[src/rtl/dma_pkg.sv]
// dma_pkg: shared types and constants for the DMA address streamers.
package dma_pkg;

    localparam int DMA_ADDR_W      = 32;
    localparam int DMA_NUM_BYTES_W = 32;
    localparam int DMA_4KB         = 4096;

    // Transfer descriptor handed over by dma_fsm
    typedef struct packed {
        logic [DMA_ADDR_W-1:0]      src_addr;
        logic [DMA_ADDR_W-1:0]      dst_addr;
        logic [DMA_NUM_BYTES_W-1:0] num_bytes;
    } s_dma_desc_t;

    // Error report: valid pulse, originating streamer, offending address
    typedef struct packed {
        logic                  valid;
        logic                  src;
        logic [DMA_ADDR_W-1:0] addr;
    } s_dma_error_t;

    // Burst request towards the AXI master interface
    typedef struct packed {
        logic                  valid;
        logic [DMA_ADDR_W-1:0] addr;
        logic [7:0]            len;
        logic [2:0]            size;
    } s_dma_axi_req_t;

    typedef enum logic [1:0] {
        ST_IDLE = 2'd0,
        ST_REQ  = 2'd1,
        ST_DONE = 2'd2
    } dma_strm_st_t;

endpackage

[src/rtl/dma_burst_calc.sv]
// dma_burst_calc: combinational burst length for the current streamer position.
// beats = min(MAX_BEATS, ceil(bytes_left/BYTES), beats up to next 4 KB page).
module dma_burst_calc
    import dma_pkg::*;
#(
    parameter int MAX_BEATS = 16,
    parameter int DATA_W    = 32
) (
    input  logic [11:0]                addr_lo_i,
    input  logic [DMA_NUM_BYTES_W-1:0] bytes_left_i,
    output logic [8:0]                 beats_o,
    output logic [7:0]                 len_o
);

    localparam int BYTES = DATA_W / 8;
    localparam int SZ    = $clog2(BYTES);

    logic [DMA_NUM_BYTES_W:0] beats_left_s;
    logic [12:0]              rem_4k_s;
    logic [12:0]              beats_4k_s;
    logic [8:0]               cand_s;

    // Minimum of the three beat limits; a partial last beat rounds up
    always_comb begin
        beats_left_s = ({1'b0, bytes_left_i} + (DMA_NUM_BYTES_W+1)'(BYTES - 1)) >> SZ;
        rem_4k_s     = 13'(DMA_4KB) - {1'b0, addr_lo_i};
        beats_4k_s   = rem_4k_s >> SZ;
        if (beats_left_s < (DMA_NUM_BYTES_W+1)'(MAX_BEATS)) begin
            cand_s = beats_left_s[8:0];
        end else begin
            cand_s = 9'(MAX_BEATS);
        end
        if ({4'b0000, cand_s} < beats_4k_s) begin
            beats_o = cand_s;
        end else begin
            beats_o = beats_4k_s[8:0];
        end
        len_o = 8'(beats_o - 9'd1);
    end

endmodule

[src/rtl/dma_streamer.sv]
// dma_streamer: walks a descriptor address range and issues AXI burst requests.
// Optional feature macro: DMA_ALIGN_CHECK_EN (reject misaligned descriptors
// with an error pulse; otherwise the start address is truncated to a beat).
module dma_streamer
    import dma_pkg::*;
#(
    parameter int STREAM_TYPE = 0,
    parameter int MAX_BEATS   = 16,
    parameter int DATA_W      = 32
) (
    input  logic           clk,
    input  logic           rstn,
    input  s_dma_desc_t    dma_desc_i,
    input  logic           dma_stream_valid_i,
    output logic           dma_stream_done_o,
    output s_dma_error_t   dma_stream_err_o,
    output s_dma_axi_req_t dma_axi_req_o,
    input  logic           dma_axi_ready_i
);

    localparam int BYTES = DATA_W / 8;
    localparam int SZ    = $clog2(BYTES);
    localparam logic [DMA_ADDR_W-1:0]      ADDR_MASK  = DMA_ADDR_W'(BYTES - 1);
    localparam logic [DMA_NUM_BYTES_W-1:0] BYTES_MASK = DMA_NUM_BYTES_W'(BYTES - 1);

    dma_strm_st_t               st_q, st_d;
    logic [DMA_ADDR_W-1:0]      addr_q, addr_d;
    logic [DMA_NUM_BYTES_W-1:0] bytes_q, bytes_d;
    logic                       done_q, done_d;
    s_dma_error_t               err_q, err_d;

    logic [DMA_ADDR_W-1:0]      start_addr_s;
    logic [DMA_ADDR_W-1:0]      load_addr_s;
    logic                       bad_desc_s;
    logic [8:0]                 beats_s;
    logic [7:0]                 len_s;
    logic [DMA_NUM_BYTES_W-1:0] step_s;

    assign start_addr_s = (STREAM_TYPE != 0) ? dma_desc_i.dst_addr : dma_desc_i.src_addr;

`ifdef DMA_ALIGN_CHECK_EN
    assign bad_desc_s  = ((start_addr_s & ADDR_MASK) != '0) ||
                         ((dma_desc_i.num_bytes & BYTES_MASK) != '0);
    assign load_addr_s = start_addr_s;
`else
    assign bad_desc_s  = 1'b0;
    assign load_addr_s = start_addr_s & ~ADDR_MASK;
`endif

    dma_burst_calc #(
        .MAX_BEATS (MAX_BEATS),
        .DATA_W    (DATA_W)
    ) u_burst_calc (
        .addr_lo_i    (addr_q[11:0]),
        .bytes_left_i (bytes_q),
        .beats_o      (beats_s),
        .len_o        (len_s)
    );

    assign step_s = DMA_NUM_BYTES_W'(beats_s) << SZ;

    // Next-state, address/byte bookkeeping and done/err pulse generation
    always_comb begin
        st_d    = st_q;
        addr_d  = addr_q;
        bytes_d = bytes_q;
        done_d  = 1'b0;
        err_d   = '0;
        case (st_q)
            ST_IDLE: begin
                if (dma_stream_valid_i) begin
                    addr_d  = load_addr_s;
                    bytes_d = dma_desc_i.num_bytes;
                    if (bad_desc_s) begin
                        err_d.valid = 1'b1;
                        err_d.src   = (STREAM_TYPE != 0);
                        err_d.addr  = start_addr_s;
                        done_d      = 1'b1;
                        st_d        = ST_DONE;
                    end else if (dma_desc_i.num_bytes == '0) begin
                        done_d = 1'b1;
                        st_d   = ST_DONE;
                    end else begin
                        st_d = ST_REQ;
                    end
                end else begin
                    st_d = ST_IDLE;
                end
            end
            ST_REQ: begin
                if (!dma_stream_valid_i) begin
                    st_d = ST_IDLE;
                end else if (dma_axi_ready_i) begin
                    addr_d = addr_q + DMA_ADDR_W'(step_s);
                    if (step_s >= bytes_q) begin
                        bytes_d = '0;
                        done_d  = 1'b1;
                        st_d    = ST_DONE;
                    end else begin
                        bytes_d = bytes_q - step_s;
                        st_d    = ST_REQ;
                    end
                end else begin
                    st_d = ST_REQ;
                end
            end
            ST_DONE: begin
                if (!dma_stream_valid_i) begin
                    st_d = ST_IDLE;
                end else begin
                    st_d = ST_DONE;
                end
            end
            default: begin
                st_d = ST_IDLE;
            end
        endcase
    end

    // State and datapath registers
    always_ff @(posedge clk or negedge rstn) begin
        if (!rstn) begin
            st_q    <= ST_IDLE;
            addr_q  <= '0;
            bytes_q <= '0;
            done_q  <= 1'b0;
            err_q   <= '0;
        end else begin
            st_q    <= st_d;
            addr_q  <= addr_d;
            bytes_q <= bytes_d;
            done_q  <= done_d;
            err_q   <= err_d;
        end
    end

    // Request fields are driven only while requesting so idle/reset reads all-zero
    always_comb begin
        dma_axi_req_o = '0;
        if (st_q == ST_REQ) begin
            dma_axi_req_o.valid = 1'b1;
            dma_axi_req_o.addr  = addr_q;
            dma_axi_req_o.len   = len_s;
            dma_axi_req_o.size  = 3'(SZ);
        end else begin
            dma_axi_req_o = '0;
        end
    end

    assign dma_stream_done_o = done_q;
    assign dma_stream_err_o  = err_q;

endmodule
[config.mk]
export PLATFORM = ihp-sg13g2
export DESIGN_NAME = dma_streamer
export DESIGN_NICKNAME = d
export VERILOG_FILES = /design/src/rtl/dma_pkg.sv /design/src/rtl/dma_burst_calc.sv /design/src/rtl/dma_streamer.sv
export SDC_FILE = /design/constraint.sdc
export NUM_CORES = 1
export LEC_CHECK = 0
export BUFFER_PORTS_ARGS = -buffer_cell sg13g2_buf_4
export CORE_ASPECT_RATIO = 0.9
export CORE_UTILIZATION = 45
export CTS_CLUSTER_DIAMETER = 30
export CTS_CLUSTER_SIZE = 7
export DETAILED_ROUTE_END_ITERATION = 10
export GPL_TIMING_DRIVEN = 0
export PLACE_DENSITY = 0.73
export SLEW_MARGIN = 10
export SYNTH_ARGS = -nofsm -noshare
export SYNTH_HDL_FRONTEND = slang
export SYNTH_SLANG_ARGS = --single-unit
[constraint.sdc]
create_clock -name clk -period 2.36 [get_ports clk]
set_input_delay 0.236 -clock clk [delete_from_list [all_inputs] [get_ports clk]]
set_output_delay 0.236 -clock clk [all_outputs]
set_load 0.005 [all_outputs]
# After elaboration in Yosys (flattened, before gate mapping)
# Index checks and enable logic that the tools add are counted.
# W data, S select, Z words.
[classes] mux=25 n_lt_le_gt_ge=3 n_shift=0 div_mod_pow=0 n_eq_ne=5 bitwise_logic=0 add_sub_neg=5 multipliers=0 n_reduce_logical=4
[op_table] cell="$mux W32" n=7
[op_table] cell="$pmux W32 S2" n=2
[op_table] cell="$mux W44" n=1
[op_table] cell="$add A32 B2 Y33 const B" n=1
[op_table] cell="$add A32 B11 Y32" n=1
[op_table] cell="$ge A11 B32 Y1" n=1
[op_table] cell="$logic_not A32 Y1" n=1
[op_table] cell="$sub A32 B11 Y32" n=1
[op_table] cell="$lt A31 B5 Y1 const B" n=1
[op_table] cell="$mux W9" n=2
[op_table] cell="$sub A13 B12 Y13 const A" n=1
[op_table] cell="$mux W2" n=6
[op_table] cell="$lt A9 B11 Y1" n=1
[op_table] cell="$sub A8 B1 Y8 const B" n=1
[op_table] cell="$ne A2 B2 Y1 const B" n=3
[op_table] cell="$pmux W2 S3" n=1
[op_table] cell="$mux W1" n=5
[op_table] cell="$reduce_and A4 Y1" n=1
[op_table] cell="$eq A2 B1 Y1 const B" n=1
[op_table] cell="$eq A2 B2 Y1 const B" n=1
[op_table] cell="$logic_not A2 Y1" n=1
[op_table] cell="$pmux W1 S2" n=1
[op_table] cell="$reduce_bool A2 Y1" n=1
[word_totals] output_inout_bits=79 inputBits=100 latch_bits=0 romBits=0 mem_bits_rw=0 n_memories=0 regBits=67 word_cells=46

# Longest topological paths before layout
# Gate-level depths: netlist of run 1.
[depth] word_depth=10 depth_mapped=20 depth_no_buf=12

# Hierarchy
# A second synthesis of run 1 with hierarchy kept.
[hier_totals] hier_cells=868 hier_area_um2=10961.0
[modules_own_cells] mod="dma_streamer" area_per_inst_um2=9407.9 cells_each=728 seq_area_each_um2=3184.3 n_inst=1
[modules_own_cells] mod="dma_burst_calc" area_per_inst_um2=1553.1 cells_each=140 seq_area_each_um2=0.0 n_inst=1

# Worst setup path before layout of run 1
# OpenSTA, ideal clock, no wires.
[synth_path] path_kind="register to register" startpoint="reg bytes_q[2]" endpoint="reg bytes_q[10]" setup_ps=127 stages_incl_launch_ff=20 synth_period_minus_slack_ps=2385 slack_ps=-25 n_path_buf=7 arrival_time_ps=2258 t_required_ps=2233 path_cell_list="dfrbpq_1 -> buf_8 -> and2_1 -> buf_8 -> and4_1 -> nand3_1 -> mux2_1 -> nand3_1 -> buf_4 -> a221oi_1 -> buf_2 -> and3_1 -> a221oi_1 -> a221oi_1 -> buf_4 -> and2_2 -> buf_8 -> buf_16 -> nand3b_1 -> o21ai_1"
[synth_via] elab_chain_len=10 elab_cells_between_ends=11 classes_between="2 x add/sub; 3 x order compare; 6 x mux"
[synth_lines] element="start: declaration" line_no="dma_streamer.sv:28" text="logic [DMA_NUM_BYTES_W-1:0] bytes_q, bytes_d;"
[synth_lines] element="start signal: assignment" line_no="dma_streamer.sv:131" text="bytes_q <= bytes_d;"
[synth_lines] element="$add A32 B2 Y33" line_no="dma_burst_calc.sv:25" text="beats_left_s = ({1'b0, bytes_left_i} + (DMA_NUM_BYTES_W+1)'(BYTES - 1)) >> SZ;"
[synth_lines] element="$lt A31 B5 Y1" line_no="dma_burst_calc.sv:28" text="if (beats_left_s < (DMA_NUM_BYTES_W+1)'(MAX_BEATS)) begin"
[synth_lines] element="$mux W9" line_no="dma_burst_calc.sv:28"
[synth_lines] element="$lt A9 B11 Y1" line_no="dma_burst_calc.sv:33" text="if ({4'b0000, cand_s} < beats_4k_s) begin"
[synth_lines] element="$mux W9" line_no="dma_burst_calc.sv:33"
[synth_lines] element="$sub A32 B11 Y32 / $ge A11 B32 Y1 (equally long branches)" line_no="dma_streamer.sv:100, dma_streamer.sv:95"
[synth_lines] element="$mux W32 *" line_no="dma_streamer.sv:95" text="if (step_s >= bytes_q) begin"
[synth_lines] element="$mux W32 *" line_no="dma_streamer.sv:93" text="end else if (dma_axi_ready_i) begin"
[synth_lines] element="$mux W32 *" line_no="dma_streamer.sv:91" text="if (!dma_stream_valid_i) begin"
[synth_lines] element="$pmux W32 S2 *" line_no="dma_streamer.sv:69" text="case (st_q)"
# Mark *: on every way between the ends. The rest lies on a longest branch, timed or not. The select of a mux whose other input is x is not followed.
# A chain may end at the register's enable or synchronous reset.

# Final worst setup path of run 1
[layout_path] startpoint="reg bytes_q[10]" endpoint="reg bytes_q[26]"
# Same word-level chain as after synthesis.

==> results of run 1 <==
## worst max-delay path, stage by stage (launching register included)
cell	delay, ps
dfrbpq_1	220
nand4_1	140
nor3_2	150
nand3_1	130
buf_1	100
o21ai_1	140
buf_1	120
and3_1	200
buf_16	110
buf_2	70
and4_1	170
a21oi_2	60
buf_2	110
a21oi_2	110
nand2_2	110
buf_2	110
buf_4	100
nor4_1	320
a22oi_1	120
o21ai_1	60
## synthesized netlist by cell type (all sizes together) (5+ instances only)
master,count
a21o,14
a21oi,41
a221oi,20
a22oi,38
and2,35
and3,16
and4,11
buf,112
dfrbpq,65
inv,35
nand2,80
nand2b,11
nand3,46
nand3b,14
nand4,26
nor2,69
nor2b,5
nor3,27
nor4,18
o21ai,83
or4,9
xnor2,6
## cell families (layout without fill, tap and decap cells)
kind of cell	after synthesis	count (layout)	synth area share [%]
and+or+nand+nor	375	375	34.5
AOI/OAI and AO/OA	196	196	20.0
buffers and inverters	147	455	12.0
DFF	65	65	31.4
xor gates and xnor gates	10	10	1.43
muxes	4	4	0.733
other	1	38	0.0715
## registers in the layout (all words and copies together), names as in the netlist
signal	count
st_q	2
bytes_q	32
dma_stream_done_o	1
addr_q	30
## worst paths after layout
path                               end  cells past startpoint  slack, ps          start
max                        bytes_q[26]                     19       -450    bytes_q[10]
min                         bytes_q[0]                      3        110  dma_desc_i[0]
max reg2reg                bytes_q[26]                     19       -450    bytes_q[10]
min reg2reg                 addr_q[15]                      2        310     addr_q[15]
max in group asynchronous  bytes_q[15]                      5       1230           rstn
min in group asynchronous   bytes_q[3]                      3        500           rstn
## repair_timing
action,4_1_cts,5_1_grt
pin swaps,57,47
cloned,0,0
setup buffers,108,40
hold buffers,0,0
setup endpoints to repair,63,81
gates resized for setup,75,55
## final cells by class
| type | instances | area share (%) |
|---|---|---|
| multi-input cells | 585 | 40.4 |
| repair buffers | 292 | 23.0 |
| flip-flops and latches | 65 | 21.9 |
| plain buffers | 96 | 5.88 |
| clock buffers | 17 | 5.11 |
| tie cells | 38 | 1.88 |
| inverters | 35 | 1.34 |
| clock inverters | 15 | 0.557 |
## report_power, final
group | switching (W) | total [W] | internal, W
logic | 0.00100 | 0.00177 | 0.000771
clock network | 0.000460 | 0.00149 | 0.00103
registers | 0.000230 | 0.00217 | 0.00194
## through the flow
stage,util [%],std cells,total power (W),hold slack (ps)
3_5_place_dp,56.0,997,0.00368,298
6_report,66.3,1143,0.00543,110
3_3_place_gp,54.1,941,0.00358,296
2_1_floorplan,-,835,0.00306,269
5_1_grt,66.3,1143,0.00566,81.8
4_1_cts,65.2,1126,0.00531,95.5
## routing by layer
metal	up-vias	part of all wire [%]	global-route usage, %
Metal5	-	0.61	0
Metal2	3444	44	31.3
Metal4	33	11	1.54
Metal3	595	44	21.7
Metal1	3492	-	-
==> impl_metrics.tcl, run 1 <==
set metrics [dict create \
    status "finished with violations" \
    failed_checks "fanout limit, setup timing" \
    path_clk_slew_ps 30 \
    max_cap_violations 0 \
    synth.largest_area_cell "dfrbpq_1" \
    period_needed_ps 2810 \
    drc_errors 0 \
    fin_skew_ps 5.52 \
    rsz0062_at_grt "true" \
    layout-drive-gt1-share_pct 22.1 \
    arrival_ps 2980 \
    grt_overflow_total 0 \
    yosys.area.top_type_share_pct 31.4 \
    die_area_mm2 0.0343 \
    cts_buffer_depth 2 \
    syn_inst 798 \
    synthFlopType "dfrbpq_1" \
    routed-wl-metal4_mm 3.79 \
    rows 37 \
    cts_tree "done" \
    yosys_warnings 1 \
    leakagePower_nw 577 \
    clock_latency_ps 300 \
    syn_area_mm2 0.0101 \
    critPathMaxFanout 8 \
    core_area_mm2 0.0221 \
    fmax_mhz 355 \
    fin_setup_tns_ps -16700 \
    path_class "register to register" \
    ff_latch_area_mm2 0.00321 \
    min_period_over_period_pct 119 \
    vias_per_cell 6.62 \
    diodes 0 \
    gp_congestion 0.521 \
    first_pass_iters 5 \
    portBuffers 106 \
    ys_ff_latch 65 \
    ant_nets 0 \
    antenna_found_initial 0 \
    placed_cell_area_mm2 0.0124 \
    metal3_length_mm 15.6 \
    wl_mm 35.2 \
    hp-class "input pin to register" \
    ir_worst_vdd_mv 19.0 \
    io_pins 179 \
    num-fill-cells 1136 \
    layout.nets 1230 \
    grtUsageTotal_pct 13.4 \
    syn2layout_area_growth_pct 44.4 \
    endpoint_kind "register" \
    initial_core_util_pct 46.0 \
    setup_ws_ps -454 \
    final_common_cell "buf_1" \
    yosys-top-cells-area "dfrbpq_1, o21ai_1, buf_1" \
    crit_required_ps 2520 \
    grt_pass1_wl_mm 51.4 \
    die_y_um 177 \
    post-place-ws_ps -1160 \
    wl_metal2_mm 15.7 \
    grt_pass1_vias 7051 \
    drv_fanout 1 \
    worstMarginPinSlew_ps 358 \
    dieWidth_um 193 \
    grt_start_max_net_pins 17 \
    clock-sinks 65 \
    ys_types 39 \
    hpwl_mm 25.6 \
    yosysSeqAreaShare_pct 31.4 \
    n_tap_cell 0 \
    slew_viol_final 0 \
    stdcell_area_mm2 0.0147 \
    htreeDepth 4 \
    cellPowerDensity_mw_per_mm2 371 \
    relSlewSlack_pct 85.7 \
    critPathLaunchType "register" \
    first_iter_violations 785 \
    setup_viol 57 \
    timing_hold_violations_final 0 \
    avgRoutedWirePerCell_um 30.8 \
    numCtsBuffers 17 \
    root_buffer "buf_8" \
    multi_input_area_mm2 0.00591 \
    avgSynthCellArea_um2 12.7 \
    layout_common_cells "buf_1, buf_4, o21ai_1, nand2_1, nor2_1" \
    via_count 7564 \
]
No activity file was read; power rests on OpenSTA's default activity.
==> run 2: changes to the inputs <==
- ABC_AREA: not set -> 1
==> run 2 against run 1 <==
  * The flow still finishes with violations (fanout limit, setup timing)
  * Clock skew grew 2.0 ps
  * Hold slack improved by 7.3 ps
  * Non-clock buffer count decreased by 51
  * Final area grew 0.53%
  * Flip-flop and latch count is the same
  * Critical path type unchanged
  * Largest power group unchanged
==> impl_metrics.tcl, run 2 <==
set metrics [dict create \
    ys_types 32 \
    critPathLaunchType "register" \
    ir_worst_vdd_mv 7.64 \
    largest_reg_flops 32 \
    leakagePower_nw 554 \
    vias_per_cell 6.00 \
    htreeDepth 4 \
    finish.utilization_pct 67.3 \
    final_common_cell "buf_1" \
    root_buffer "buf_8" \
    finalPower_w 0.00521 \
    yosysMostFrequentCell "nand2_1" \
    period_needed_ps 3610 \
    hp-class "input pin to register" \
    grtUsageTotal_pct 12.4 \
    cts_buffer_depth 2 \
    timing_hold_violations_final 0 \
    yosysSeqAreaShare_pct 31.8 \
    setup_viol 73 \
    grt_start_max_net_pins 17 \
    wl_mm 31.9 \
    path_common_cell "nand2_2" \
    via_count 7247 \
    drc_errors 0 \
    p_switching_w 0.00162 \
    yosys_warnings 1 \
    syn_inst 876 \
    layout.nets 1294 \
    pwr-share-seq_pct 38.5 \
    ant_nets 0 \
    gp_congestion 0.516 \
    power_frac_clock_pct 28.4 \
    critPathMaxFanout 7 \
    grt_pass1_vias 6960 \
    worstMarginPinSlew_ps 435 \
    first_pass_iters 5 \
    min_period_over_period_pct 153 \
    yosys-top-cells-area "dfrbpq_1, nand2_1, nor2_1" \
    core_area_mm2 0.0219 \
    antenna_found_initial 0 \
    switching_share_pct 31.0 \
    clock_latency_ps 300 \
    avgSynthCellArea_um2 11.4 \
    arrival_ps 3780 \
    path_class "register to register" \
    io_pins 179 \
    endpoint_kind "register" \
    initial_core_util_pct 45.7 \
    numCtsBuffers 17 \
    grt_pass1_wl_mm 47.6 \
    largestRegisters "bytes_q x32, addr_q x30, st_q x2" \
    worst_path_max_delay_cell "dfrbpq_2" \
    fin_setup_tns_ps -73600 \
    syn_area_mm2 0.0100 \
    clock-sinks 65 \
    ys_ff_latch 65 \
    layout-drive-gt1-share_pct 26.3 \
    n_tap_cell 0 \
    synth_commonest_cells "nand2_1, nor2_1, inv_1" \
    layout_common_cells "buf_1, buf_4, nand2_1, nor2_1, inv_1" \
    combPwrFrac_pct 33.2 \
    fin_skew_ps 7.48 \
    num-fill-cells 1153 \
    dieWidth_um 192 \
    setup_ws_ps -1250 \
    drv_fanout 1 \
    avgRoutedWirePerCell_um 26.5 \
    crit_required_ps 2540 \
    first_iter_violations 603 \
    synthFlopType "dfrbpq_1" \
    relSlewSlack_pct 82.6 \
    cts_tree "done" \
    synth.largest_area_cell "dfrbpq_1" \
    die_y_um 176 \
    rsz0062_at_grt "true" \
    slew_viol_final 0 \
    max_cap_violations 0 \
    syn2layout_area_growth_pct 47.3 \
    hpwl_mm 23.2 \
    p_int_w 0.00360 \
    fmax_mhz 277 \
    slowest_delay_ps 200 \
    path_clk_slew_ps 30 \
    die_area_mm2 0.0339 \
    rows 37 \
    cellPowerDensity_mw_per_mm2 354 \
    portBuffers 106 \
    failed_checks "fanout limit, setup timing" \
    diodes 0 \
    largest-register "bytes_q" \
    grt_overflow_total 0 \
    yosys.area.top_type_share_pct 31.8 \
    status "finished with violations" \
]
## run 2: per-stage QoR
stage / cells / cell area [µm²] / worst slack [ps] / hold slack [ps]
floorplan: 913 / 10500 / -607 / 278
global placement: 1019 / 12000 / -1540 / 290
detailed placement: 1059 / 12300 / -2350 / 295
CTS: 1193 / 14300 / -1090 / 103
global route: 1207 / 14700 / -1500 / 107
finish: 1207 / 14700 / -1250 / 118
## run 2: cells by family (layout without fill, tap and decap cells)
family | count (synthesis) | in the layout | synth area share, %
AO/OA/AOI/OAI | 176 | 176 | 17.4
XOR/XNOR | 18 | 18 | 2.61
buffers and inverters | 176 | 470 | 11.5
flip-flops | 65 | 65 | 31.8
other | 1 | 38 | 0.0726
AND/OR/NAND/NOR | 440 | 440 | 36.5
## run 2: final timing paths
path                               startpoint     endpoint  slack, ps  depth (start not counted)
hold / removal             dma_stream_valid_i      st_q[0]        120                          3
setup / recovery                   bytes_q[3]  bytes_q[22]      -1250                         36
setup reg to reg                   bytes_q[3]  bytes_q[22]      -1250                         36
hold reg to reg                   bytes_q[31]  bytes_q[31]        320                          2
min in group asynchronous                rstn    addr_q[6]        350                          2
max in group asynchronous                rstn    addr_q[4]       1380                          4
## run 2: metal layers
layer   GRT usage [%]  wire length [µm]
Metal2           28.7             14900
Metal3           20.5             14400
Metal4          0.996              2520
Metal5              0               125
## run 2: cell type report
class	count	area [µm²]	share of cell area, %
clock buffer	17	749	5.09
buffer	75	653	4.43
clock inverter	15	81.6	0.554
sequential	65	3200	21.7
timing repair buffer	262	3110	21.1
multi-input combinational	634	6050	41.1
tie	38	276	1.87
inverter	101	611	4.15
## run 2: what timing repair did
| item | CTS | global route |
|---|---|---|
| hold buffers | 0 | 0 |
| pin swaps | 46 | 55 |
| setup buffers | 130 | 39 |
| endpoints found under the setup margin | 73 | 81 |
| resized for setup | 66 | 86 |
## run 2: critical path: cells and delay by family (launching register included)
family / cells / cell delay [ps]
and+or+nand+nor: 26 / 2290
buffers and inverters: 7 / 630
AOI/OAI and AO/OA: 3 / 320
DFF: 1 / 200
## run 2: power by group through the flow
stage	combinational (W)	clock (W)	sequential, W
2_1_floorplan	0.000943	0	0.00196
3_3_place_gp	0.00137	0	0.00199
6_report	0.00173	0.00148	0.00201
3_5_place_dp	0.00142	0	0.00200
5_1_grt	0.00188	0.00155	0.00203
4_1_cts	0.00157	0.00149	0.00199
